[src/rtl/screen_fsm.sv]
// -----------------------------------------------------------------------------
// screen_fsm
//
// Top-level screen sequencer for the game. Turns PS/2 make codes from the
// keyboard receiver into one-shot key events. Those events, together with the
// game-logic level inputs, drive a five-screen state machine:
// START, GAME, PAUSE, OVER and WIN.
//
// Parameters
//   KEY_START    make code that starts or resumes the game (Enter)
//   KEY_PAUSE    make code that toggles pause (Esc)
//   KEY_RESTART  make code that returns to the START screen (R)
//   HOLD_CYCLES  minimum number of clk cycles spent on an end screen (>= 1)
//   AUTO_RETURN  1: OVER/WIN fall back to START when the hold expires
//
// Ports
//   clk               system clock
//   rst               synchronous, active-high reset
//   i_keycode         last two PS/2 bytes received, {previous, current}
//   i_game_over       level input from game logic: player lost
//   i_level_done      level input from game logic: player won
//   o_screen          current screen (START=0 GAME=1 PAUSE=2 OVER=3 WIN=4)
//   o_screen_changed  one-cycle pulse in the first cycle of a new screen
//   o_new_game        one-cycle pulse in the first cycle of GAME entered
//                     from START
//   o_game_run        high while the screen is GAME
// -----------------------------------------------------------------------------
module screen_fsm #(
    parameter logic [7:0] KEY_START   = 8'h5A,
    parameter logic [7:0] KEY_PAUSE   = 8'h76,
    parameter logic [7:0] KEY_RESTART = 8'h2D,
    parameter int         HOLD_CYCLES = 65_000_000,
    parameter logic       AUTO_RETURN = 1'b0
) (
    input  logic        clk,
    input  logic        rst,
    input  logic [15:0] i_keycode,
    input  logic        i_game_over,
    input  logic        i_level_done,
    output logic [2:0]  o_screen,
    output logic        o_screen_changed,
    output logic        o_new_game,
    output logic        o_game_run
);

    localparam int            HW       = $clog2(HOLD_CYCLES + 1);
    localparam logic [HW-1:0] HOLD_MAX = HW'(HOLD_CYCLES);

    typedef enum logic [2:0] {
        S_START = 3'd0,
        S_GAME  = 3'd1,
        S_PAUSE = 3'd2,
        S_OVER  = 3'd3,
        S_WIN   = 3'd4
    } state_t;

    state_t         r_state;
    state_t         w_next;
    logic [15:0]    r_keycode_q;
    logic [HW-1:0]  r_hold;
    logic           r_screen_changed;
    logic           r_new_game;
    logic           w_hold_done;
    logic           w_end_screen;
    logic           w_start_ev;
    logic           w_pause_ev;
    logic           w_restart_ev;

    // An event fires only on the cycle the byte pair changes. Typematic
    // repeat leaves the pair untouched, and a break prefix {F0,K} is never
    // counted as a press.
    function automatic logic key_event(input logic [15:0] kc,
                                       input logic [15:0] kq,
                                       input logic [7:0]  key);
        return (kc != kq) && (kc[7:0] == key) && (kc[15:8] != 8'hF0);
    endfunction

    // Previous keycode. This register loads during reset as well, so a code
    // that is stable across reset release cannot look like a fresh press.
    always_ff @(posedge clk) begin
        r_keycode_q <= i_keycode;
    end

    assign w_start_ev   = key_event(i_keycode, r_keycode_q, KEY_START);
    assign w_pause_ev   = key_event(i_keycode, r_keycode_q, KEY_PAUSE);
    assign w_restart_ev = key_event(i_keycode, r_keycode_q, KEY_RESTART);
    assign w_end_screen = (r_state == S_OVER) || (r_state == S_WIN);
    assign w_hold_done  = (r_hold == HOLD_MAX);

    // End-screen hold counter. It is zero on the entry cycle and
    // saturates at HOLD_CYCLES.
    always_ff @(posedge clk) begin
        if (rst) begin
            r_hold <= '0;
        end else if (w_end_screen) begin
            if (r_hold != HOLD_MAX) begin
                r_hold <= r_hold + HW'(1);
            end else begin
                r_hold <= r_hold;
            end
        end else begin
            r_hold <= '0;
        end
    end

    // State register.
    always_ff @(posedge clk) begin
        if (rst) begin
            r_state <= S_START;
        end else begin
            r_state <= w_next;
        end
    end

    // Next-state logic. In PAUSE, restart takes priority over resume.
    always_comb begin
        w_next = r_state;
        case (r_state)
            S_START: begin
                if (w_start_ev) begin
                    w_next = S_GAME;
                end else begin
                    w_next = S_START;
                end
            end
            S_GAME: begin
                if (i_game_over) begin
                    w_next = S_OVER;
                end else if (i_level_done) begin
                    w_next = S_WIN;
                end else if (w_pause_ev) begin
                    w_next = S_PAUSE;
                end else begin
                    w_next = S_GAME;
                end
            end
            S_PAUSE: begin
                if (w_restart_ev) begin
                    w_next = S_START;
                end else if (w_pause_ev || w_start_ev) begin
                    w_next = S_GAME;
                end else begin
                    w_next = S_PAUSE;
                end
            end
            S_OVER, S_WIN: begin
                if (w_hold_done && (AUTO_RETURN || w_start_ev || w_restart_ev)) begin
                    w_next = S_START;
                end else begin
                    w_next = r_state;
                end
            end
            default: begin
                w_next = S_START;
            end
        endcase
    end

    // Transition pulses. They are registered so that they coincide with
    // the first cycle of the new screen.
    always_ff @(posedge clk) begin
        if (rst) begin
            r_screen_changed <= 1'b0;
            r_new_game       <= 1'b0;
        end else begin
            r_screen_changed <= (w_next != r_state);
            r_new_game       <= (r_state == S_START) && (w_next == S_GAME);
        end
    end

    // Output decode of the state register.
    always_comb begin
        o_screen         = r_state;
        o_game_run       = (r_state == S_GAME);
        o_screen_changed = r_screen_changed;
        o_new_game       = r_new_game;
    end

endmodule

[config.mk]
export PLATFORM = ihp-sg13g2
export DESIGN_NAME = screen_fsm
export DESIGN_NICKNAME = d
export VERILOG_FILES = /design/src/rtl/screen_fsm.sv
export SDC_FILE = /design/constraint.sdc
export NUM_CORES = 1
export LEC_CHECK = 0
export BUFFER_PORTS_ARGS = -buffer_cell sg13g2_buf_2
export CAP_MARGIN = 25
export CORE_ASPECT_RATIO = 1.1
export CORE_MARGIN = 30
export CORE_UTILIZATION = 52
export CTS_CLUSTER_SIZE = 4
export DETAILED_ROUTE_END_ITERATION = 12
export GPL_ROUTABILITY_DRIVEN = 0
export PLACE_DENSITY_LB_ADDON = 0.3
export SLEW_MARGIN = 20
export SYNTH_ARGS = -nofsm -noshare
export SYNTH_HDL_FRONTEND = slang
export SYNTH_SLANG_ARGS = --single-unit
[constraint.sdc]
create_clock -name clk -period 1.46 [get_ports clk]
set_input_delay 0.292 -clock clk [delete_from_list [all_inputs] [get_ports clk]]
set_output_delay 0.292 -clock clk [all_outputs]
set_load 0.05 [all_outputs]
Yosys cells after proc, flatten, opt, wreduce, memory -nomap -nowiden
Index checks and enable logic that the tools add are counted.
{"block": "op_classes", "addsub": 1, "mul": 0, "n_div": 0, "magnitude_cmp": 0, "eq_ne": 13, "n_shift": 0, "n_mux": 8, "n_bitwise": 1, "n_reduce_logical": 14}
{"cell": "adder 26 x 1 -> 26 bit (second input constant)", "count": 1}
{"cell": "== test 26 bit (second input constant)", "count": 1}
{"cell": "inequality test 26 bit (second input constant)", "count": 1}
{"cell": "== test 8 x 7 -> 1 bit (second input constant)", "count": 2}
{"cell": "inequality test 16 bit", "count": 1}
{"cell": "one-hot mux 3 bit (4 select lines)", "count": 1}
{"cell": "two-way mux 3 bit", "count": 3}
{"cell": "== test 8 x 6 -> 1 bit (second input constant)", "count": 1}
{"cell": "logical AND 1 bit", "count": 8}
{"cell": "inequality test 8 bit (second input constant)", "count": 1}
{"cell": "== test 3 x 1 -> 1 bit (second input constant)", "count": 2}
{"cell": "== test 3 x 2 -> 1 bit (second input constant)", "count": 2}
{"cell": "two-way mux 2 bit", "count": 3}
{"cell": "OR reduction 2 bit", "count": 2}
{"cell": "== test 3 bit (second input constant)", "count": 1}
{"cell": "zero test 3 bit", "count": 1}
{"cell": "logical OR 1 bit", "count": 3}
{"cell": "inequality test 3 bit", "count": 1}
{"cell": "two-way mux 1 bit", "count": 1}
{"cell": "inverter 1 bit", "count": 1}
{"block": "word_totals", "reg_bits": 47, "latchBits": 0, "mem_bits_rw": 0, "romBits": 0, "inputBits": 20, "output_inout_bits": 6, "elab_cells": 42, "memories": 0}

Longest topological paths before layout
Gate-level depths: netlist of the first run.
{"block": "depth", "ltp_word": 9, "ltp_mapped": 8, "mapped_depth_nobuf": 7}

Worst setup path before layout of the first run
No wires, ideal clock.
{"block": "synth_path", "path_type": "reg-to-reg", "from": "register r_hold[0]", "to": "register r_hold[24]", "setup_time_ps": 124, "arrival_ps": 1445, "required_ps": 1336, "slack_ps": -109, "path_stages_with_launch": 9, "path_buffers": 1, "synth_period_minus_slack_ps": 1569, "path_cell_list": "dfrbpq_1 nand4_1 nor4_2 and4_1 buf_8 nand4_1 nor3_2 xnor2_1 nor2_1"}
{"block": "synth_via", "elab_chain_len": 1, "word_cells_on_any_way": 2}
{"item": "from (decl)", "line_no": "60", "source": "logic [HW-1:0] r_hold;"}
{"item": "from (signal assigned)", "line_no": "97", "source": "r_hold <= r_hold + HW'(1);"}
{"item": "from (signal assigned)", "line_no": "99", "source": "r_hold <= r_hold;"}
{"item": "adder 26 x 1 -> 26 bit / inequality test 26 bit (equally long branches)", "line_no": "97, 96"}
Several ways; a longest one is shown, not always the timed one.
A chain may end at the register's enable or synchronous reset.

Worst setup path in the final report of the first run
{"block": "layout_path", "from": "register r_hold[1]", "to": "register r_hold[20]"}
Same word-level chain as after synthesis.

==> run metrics, run 1 <==
DRC violations left 0; Setup Viol. Count Final 0; WL Metal3 2660 µm; Fin. Hold Viols 0; dpl ws -0.0225 ns; pin count of the biggest net entering global routing 9; crit share post-route 96.2%; Layout fillers 406; Hold WC Path Type in -> reg; leading area contributor after synthesis dfrbpq_1; gr ovfl total 0; Synth Cell Area 4190 µm²; power density cells 471 nW/µm²; Diodes inserted 0; DIE AREA 22400 µm²; Area Overhead vs Synth 21.1%; final setup margin 0.0561 ns; f_max 0.712 GHz; die width 146 µm; Slew headroom 86.7%; fin crit period 1.40 ns; I/O pin count 26; non-filler instance count after layout 341; Synth Area per Inst 17.8 µm²; outcome finished, final reports clean; count of cell types in the netlist 27; clock transition at the registers of the reported paths 0.05 ns; Core ar. 7710 µm²; die height 154 µm; Routed Wire Length 6410 µm; initial antenna violation count 0; CTS Buffer Depth 2; FF+latch count, synth 47; max-slew violation total from the final report 0; final hold slack 0.162 ns; total CTS buffers 9; Initial Util 54.4%; vias per cell 5.04; # placed instances 320; clock sink total 47; Skew-Pair Late Insertion Delay 0.23 ns; Synth warnings 1; iteration count of the initial detailed-routing pass 4; Post-CTS Hold Fix Bufs 0; Fin Clk Skew 0.00286 ns; leakage dissipation 181 nW; drt wl/cell 18.8 µm; number of global-route vias before repair 1761; Finished Cell Area 5070 µm²; register area share after synthesis 55.0%; Tap Count 0; share of layout cells above drive strength 1 12.6%; max-cap viol count 0; H-tree depth 3; max layer used Metal4; setup TNS 0 ns; Least-Margin Pin Slew 0.334 ns; Post-DP Area 4830 µm²; first-pass GRT wire length 10300 µm; RSZ-0062 raised after global routing yes; Max FO, Critical Path 6; HPWL after DPL 5010 µm; Peak supply drop 0.00708 V; DR vias 1720; crit path capture type register; Final #Nets 356; FP Rows 24; PortBufs 25; clock tree from TritonCTS done; Cells after Synth 236; Arr. time, crit path 1.51 ns; Yosys top cell area share 55.0%; routed length on Metal2 3700 µm; Detail Route Antenna Nets 0; leading post-synthesis cells by cell area dfrbpq_1, xnor2_1, nor2_1, xor2_1, nand2_1; element type at the critical path start register; WP data required 1.57 ns; GRT Overall Usage 4.05%; Metal4 routed WL 47 µm; Root Driver buf_4; max-fanout violation count 0; Worst Path Class, Setup reg -> reg; initial detailed-routing violation count 93
## registers in the layout (all words and copies together) (netlist names)
name	cells
r_hold	26
r_keycode_q	16
o_screen	3
o_new_game	1
o_screen_changed	1
## worst paths after layout
| path | slack [ns] | endpoint | start | cells after the start |
|---|---|---|---|---|
| worst max register to register | 0.06 | r_hold[20] | r_hold[1] | 7 |
| worst max-delay path | 0.06 | r_hold[20] | r_hold[1] | 7 |
| worst min register to register | 0.33 | r_hold[25] | r_hold[25] | 2 |
| worst min-delay path | 0.16 | r_keycode_q[8] | i_keycode[8] | 1 |
## where the power goes
group | internal (mW) | total [mW] | switching, mW
logic | 0.0379 | 0.0863 | 0.0484
clock network | 0.275 | 0.557 | 0.282
registers | 1.74 | 1.75 | 0.00603
total | 2.06 | 2.39 | 0.336
## cells in the mapped netlist (all sizes together)
cell and count:
a21o 1, a21oi 5, a22oi 2, and2 6, and3 1, and4 2, buf 4, dfrbpq 47
inv 11, nand2 17, nand2b 10, nand3 8, nand4 9, nor2 40, nor2b 2, nor3 6
nor4 10, o21ai 6, or2 4, or3 3, or4 1, tiehi 1, xnor2 30, xor2 10
## per-layer routing
layer / vias to the layer above / track usage (%)
Metal5: - / 0
Metal4: 0 / 0
Metal3: 12 / 6.14
Metal2: 728 / 10.6
Metal1: 980 / -
## cell usage in the layout (no fill, tap or decap), drive strengths merged
cell    Yosys  final
nand4       9      9
nor4       10     10
or4         1      1
and2        6      6
xor2       10     10
or3         3      3
a21oi       5      5
xnor2      30     30
nor2       40     40
a22oi       2      2
dfrbpq     47     47
inv        11     12
nor2b       2      2
a21o        1      1
and3        1      1
buf         4     62
and4        2      2
nor3        6      6
nand2b     10     10
tiehi       1     47
nand2      17     17
nand3       8      8
o21ai       6      6
or2         4      4
## worst max-delay path: stages (launching register included)
cell	delay, ns
dfrbpq_2	0.22
nand4_1	0.16
nor4_2	0.14
and4_2	0.25
and4_1	0.22
nand3_1	0.12
xor2_1	0.12
nor2_1	0.06
## what timing repair did
item | in CTS | in global routing
setup buffers | 0 | 5
setup endpoints to repair | 1 | 6
resized for setup | 1 | 2
pin swaps | 0 | 3
## stage by stage
step | utilization [%] | power [mW]
global placement | 62.7 | 1.85
global route | 65.8 | 2.47
floorplan | - | 1.82
detailed placement | 62.7 | 1.85
finish | 65.8 | 2.39
CTS | 65.2 | 2.41
## cells by family after synthesis
kind of cell | share of synthesized area, %
simple gates | 25.3
flops | 55.0
xor+xnor | 13.9
buf+inv | 2.51
compound gates | 3.20
other cells | 0.173
## final cells by class
type | count | area (µm²) | area share [%]
Sequential cell | 47 | 2310 | 45.5
Multi-Input combinational cell | 173 | 1800 | 35.4
Timing Repair Buffer | 47 | 388 | 7.65
Tie cell | 47 | 341 | 6.72
Clock buffer | 15 | 174 | 3.43
Inverter | 11 | 59.9 | 1.18
Clock inverter | 1 | 5.44 | 0.107
(Power assumes the default switching activity.)
==> inputs of run 2 (changes only) <==
--- a/config.mk
+++ b/config.mk
@@ -6,10 +6,10 @@
 export NUM_CORES = 1
 export LEC_CHECK = 0
 export BUFFER_PORTS_ARGS = -buffer_cell sg13g2_buf_2
-export CAP_MARGIN = 25
+export CAP_MARGIN = 20
 export CORE_ASPECT_RATIO = 1.1
 export CORE_MARGIN = 30
-export CORE_UTILIZATION = 52
+export CORE_UTILIZATION = 55
 export CTS_CLUSTER_SIZE = 4
 export DETAILED_ROUTE_END_ITERATION = 12
 export GPL_ROUTABILITY_DRIVEN = 0
==> constraint.sdc (replaced) <==
create_clock -name clk -period 1.6 [get_ports clk]
set_input_delay 0.32 -clock clk [delete_from_list [all_inputs] [get_ports clk]]
set_output_delay 0.32 -clock clk [all_outputs]
set_load 0.05 [all_outputs]
==> run metrics, run 2 (synthesized netlist as in run 1, its figures left out) <==
total CTS buffers 9 (unchanged); DR vias 1662 (-3.4%); Peak supply drop 0.00363 V (-49%); Slew headroom 86.8% (+0.098 points); reg2reg setup slack 0.13 ns (+0.08 ns); Least-Margin Pin Slew 0.332 ns (-0.00245 ns); Root Driver buf_4; routed length on Metal2 3540 µm (-4.3%); Core ar. 7490 µm² (-2.8%); most used cell, CP and4_1; Fin. Hold Viols 0 (unchanged); delay-heaviest family, CP simple AND/OR/NAND/NOR gates; max-fanout violation count 0 (unchanged); Final Power 2.12 mW (-11%); DRC violations left 0 (unchanged); gr ovfl total 0 (unchanged); most frequent cells in the layout dfrbpq_1, tiehi, nor2_1; FP Rows 24 (unchanged); Net Sw Frac 13.5% (-0.52 points); Flop pwr share 75.3% (+2.2 points); fin crit period 1.47 ns (+0.0622 ns); Detail Route Antenna Nets 0 (unchanged); outcome finished, final reports clean; Routed Wire Length 6030 µm (-5.9%); pin count of the biggest net entering global routing 9 (unchanged); WL Metal3 2430 µm (-8.8%); Initial Util 55.9% (+1.6 points); element type at the critical path start register; HPWL after DPL 4860 µm (-3.0%); I/O pin count 26 (unchanged); Power Internal 1.83 mW (-11%); crit share post-route 91.6% (-4.5 points); Arr. time, crit path 1.58 ns (+0.07 ns); max-slew violation total from the final report 0 (unchanged); leakage dissipation 181 nW (-0.46%); Hold WC Path Type in -> reg; RSZ-0062 raised after global routing no; Setup Viol. Count Final 0 (unchanged); drt wl/cell 18.7 µm (-0.66%); initial antenna violation count 0 (unchanged); max reg flops 26 (unchanged); GRT Overall Usage 4.06% (+0.010 points); Metal4 routed WL 63 µm (+34%); iteration count of the initial detailed-routing pass 4 (unchanged); Area Overhead vs Synth 17.6%; setup TNS 0 ns (unchanged); share of layout cells above drive strength 1 11.8% (-0.85 points); clock sink total 47 (unchanged); die width 143 µm (-1.6%); vias per cell 5.15 (+2.0%); clock tree from TritonCTS done; max-cap viol count 0 (unchanged); power density cells 430 nW/µm² (-8.7%); clock transition at the registers of the reported paths 0.04 ns (about the same); crit path capture type register; Clock power frac 21.1% (-2.2 points); Max FO, Critical Path 6 (unchanged); Final #Nets 344 (-3.4%); Skew-Pair Late Insertion Delay 0.23 ns (about the same); CP max-delay cell and4_1; H-tree depth 3 (unchanged); first-pass GRT wire length 9850 µm (-4.3%); max incr delay on CP 0.26 ns (about the same); PortBufs 25 (unchanged); P_sw 0.287 mW (-15%); Tap Count 0 (unchanged); Fin Clk Skew 0.00502 ns (+0.00215 ns); die height 152 µm (-1.7%); Gate power share 3.6% (about the same); WP data required 1.71 ns (+0.14 ns); CTS Buffer Depth 2 (unchanged); initial detailed-routing violation count 119 (+28%); Worst Path Class, Setup reg -> reg; Largest Register r_hold; critical path cell sequence nand4_1, nor4_2, and4_1, and4_1, nand3_1, xor2_1, nor2_1; DIE AREA 21700 µm² (-3.3%); f_max 0.682 GHz (-4.2%); number of global-route vias before repair 1691 (-4.0%); worst path bufs/invs 0 (unchanged); Post-CTS Hold Fix Bufs 0 (unchanged); Diodes inserted 0 (unchanged)
-- run 2: repair_timing --
item / CTS / global route
endpoints found under the setup margin: 0 / 5
gates resized for setup: 0 / 1
setup buffers: 0 / 2
-- run 2: routing by layer --
metal   vias to the layer above  global-route usage (%)  share of wire, %
Metal1                      948                       -                 -
Metal2                      698                    10.5                59
Metal3                       16                    6.12                40
Metal4                        0                       0               1.0
Metal5                        -                       0                 0
-- run 2: cell type report --
cell class | instances | area [µm²]
Clock buffer | 9 | 131
Multi-Input combinational cell | 173 | 1790
Inverter | 11 | 59.9
Fill cell | 367 | 2560
Tie cell | 47 | 341
Sequential cell | 47 | 2300
Clock inverter | 1 | 5.44
Timing Repair Buffer | 35 | 301
-- run 2: per-stage QoR --
step | hold WS (ns) | cell area, µm² | std cells | setup slack, ns | utilization (%)
2_1_floorplan | 0.297 | 4520 | 282 | 0.0311 | -
3_3_place_gp | 0.312 | 4760 | 311 | 0.0438 | 63.6
3_5_place_dp | 0.309 | 4760 | 311 | 0.00756 | 63.6
4_1_cts | 0.183 | 4900 | 321 | 0.0386 | 65.4
5_1_grt | 0.164 | 4930 | 323 | 0.0173 | 65.8
6_report | 0.193 | 4930 | 323 | 0.134 | 65.8
-- run 2: final timing paths --
path / start / cells past startpoint / end
min reg2reg: o_screen[0] / 1 / o_new_game
min: i_keycode[10] / 1 / r_keycode_q[10]
max reg2reg: r_hold[1] / 7 / r_hold[20]
max: r_hold[1] / 7 / r_hold[20]
-- run 2: power by group through the flow --
stage / registers [mW] / logic (mW) / clock network, mW
6_report: 1.60 / 0.0768 / 0.448
5_1_grt: 1.59 / 0.0870 / 0.502
4_1_cts: 1.60 / 0.0753 / 0.468
3_5_place_dp: 1.62 / 0.0748 / 0
3_3_place_gp: 1.62 / 0.0734 / 0
2_1_floorplan: 1.61 / 0.0423 / 0
==> inputs of run 3 (changes only) <==
--- a/config.mk
+++ b/config.mk
@@ -13,6 +13,7 @@
 export CTS_CLUSTER_SIZE = 4
 export DETAILED_ROUTE_END_ITERATION = 12
 export GPL_ROUTABILITY_DRIVEN = 0
+export MAX_ROUTING_LAYER = Metal4
 export PLACE_DENSITY_LB_ADDON = 0.3
 export SLEW_MARGIN = 20
 export SYNTH_ARGS = -nofsm -noshare
==> run metrics, run 3 (synthesized netlist as in run 1, its figures left out) <==
outcome finished, final reports clean; gr ovfl total 0 (unchanged); element type at the critical path start register; Slew headroom 86.8% (about the same); storage element area 2300 µm² (unchanged); Core ar. 7490 µm² (unchanged); leakage dissipation 181 nW (unchanged); DR vias 1662 (unchanged); clock tree from TritonCTS done; Hold WC Path Type in -> reg; max reg flops 26 (unchanged); Initial Util 55.9% (unchanged); drt wl/cell 18.7 µm (about the same); Metal2 usage 10.5% (-0.041 points); Final Power 2.12 mW (about the same); Area Overhead vs Synth 17.6% (unchanged); Fin Clk Skew 0.00493 ns (-0.0000838 ns); FP Rows 24 (unchanged); power density cells 430 nW/µm² (about the same); initial detailed-routing violation count 94 (-21%); WP data required 1.71 ns (about the same); Arr. time, crit path 1.58 ns (about the same); H-tree depth 3 (unchanged); f_max 0.681 GHz (-0.19%); initial antenna violation count 0 (unchanged); Skew-Pair Late Insertion Delay 0.23 ns (about the same); Final #Nets 344 (unchanged); PortBufs 25 (unchanged); die height 152 µm (unchanged); Setup Viol. Count Final 0 (unchanged); global-route Metal4 utilization 0% (unchanged); share of layout cells above drive strength 1 11.8% (unchanged); Top Usage Layer GRT Metal2; most frequent cells in the layout dfrbpq_1, tiehi, nor2_1; number of global-route vias before repair 1698 (+0.41%); vias per cell 5.15 (unchanged); Tap Count 0 (unchanged); crit path capture type register; Fin. Hold Viols 0 (unchanged); DRC violations left 0 (unchanged); I/O pin count 26 (unchanged); max-cap viol count 0 (unchanged); Max FO, Critical Path 6 (unchanged); max-fanout violation count 0 (unchanged); Worst Path Class, Setup reg -> reg; Multi-input gate area 1790 µm² (unchanged); GRT Overall Usage 5.58% (+1.5 points); clock sink total 47 (unchanged); Routed Wire Length 6040 µm (about the same); total CTS buffers 9 (unchanged); HPWL after DPL 4860 µm (unchanged); DIE AREA 21700 µm² (unchanged); fin util 65.8% (unchanged); Least-Margin Pin Slew 0.332 ns (+0.000238 ns); Layout fillers 367 (unchanged); fin crit period 1.47 ns (+0.00284 ns); RSZ-0062 raised after global routing no; first-pass GRT wire length 9900 µm (+0.52%); Post-CTS Hold Fix Bufs 0 (unchanged); die width 143 µm (unchanged); CTS Buffer Depth 2 (unchanged); crit share post-route 91.8% (+0.18 points); Diodes inserted 0 (unchanged); Peak supply drop 0.00365 V (+0.49%); setup TNS 0 ns (unchanged); max-slew violation total from the final report 0 (unchanged); iteration count of the initial detailed-routing pass 4 (unchanged); Detail Route Antenna Nets 0 (unchanged); Largest Register r_hold; Root Driver buf_4; pin count of the biggest net entering global routing 9 (unchanged); clock transition at the registers of the reported paths 0.04 ns (about the same); GRT Metal3 Usage 6.16% (+0.033 points)
==> run 3: where the power goes <==
part / switching (mW) / internal, mW
combinational: 0.0428 / 0.0337
sequential: 0.00500 / 1.59
clock: 0.239 / 0.208
total: 0.287 / 1.83
==> run 3: final cells by class <==
type | instances | share of cell area (%)
Sequential cell | 47 | 46.7
Multi-Input combinational cell | 173 | 36.2
Inverter | 11 | 1.22
Tie cell | 47 | 6.92
Timing Repair Buffer | 35 | 6.11
Clock inverter | 1 | 0.110
Clock buffer | 9 | 2.65
==> run 3: per-layer routing <==
layer,share of wire (%),routed length [µm],vias up
Metal1,-,-,949
Metal2,58,3510,688
Metal3,40,2430,25
Metal4,1.5,89,0
Metal5,0,0,-
==> run 3: timing repair <==
| action | CTS | global route |
|---|---|---|
| gates resized for setup | 0 | 1 |
| setup buffers | 0 | 2 |
| setup endpoints to repair | 0 | 5 |
==> run 3: path summary, 6_finish.rpt <==
path	from	endpoint	slack, ns	cells after the start
setup / recovery	r_hold[1]	r_hold[22]	0.13	8
hold / removal	i_keycode[10]	r_keycode_q[10]	0.19	1
setup reg to reg	r_hold[1]	r_hold[22]	0.13	8
hold reg to reg	o_screen[0]	o_new_game	0.32	1
==> run 3: worst max-delay path: stages (launching register included) <==
cell and delay (ns):
dfrbpq_1 0.24, nand4_1 0.19, nor4_2 0.16, and4_1 0.26, nand4_1 0.15, buf_2 0.13, buf_1 0.07, xnor2_1 0.09
nor2_1 0.06
==> run 3: metrics by stage <==
stage	worst slack (ns)	area [µm²]	cells	hold WS (ns)
floorplan	0.0311	4520	282	0.297
global placement	0.0438	4760	311	0.312
detailed placement	0.00756	4760	311	0.309
CTS	0.0386	4900	321	0.183
global route	0.0173	4930	323	0.163
finish	0.131	4930	323	0.192
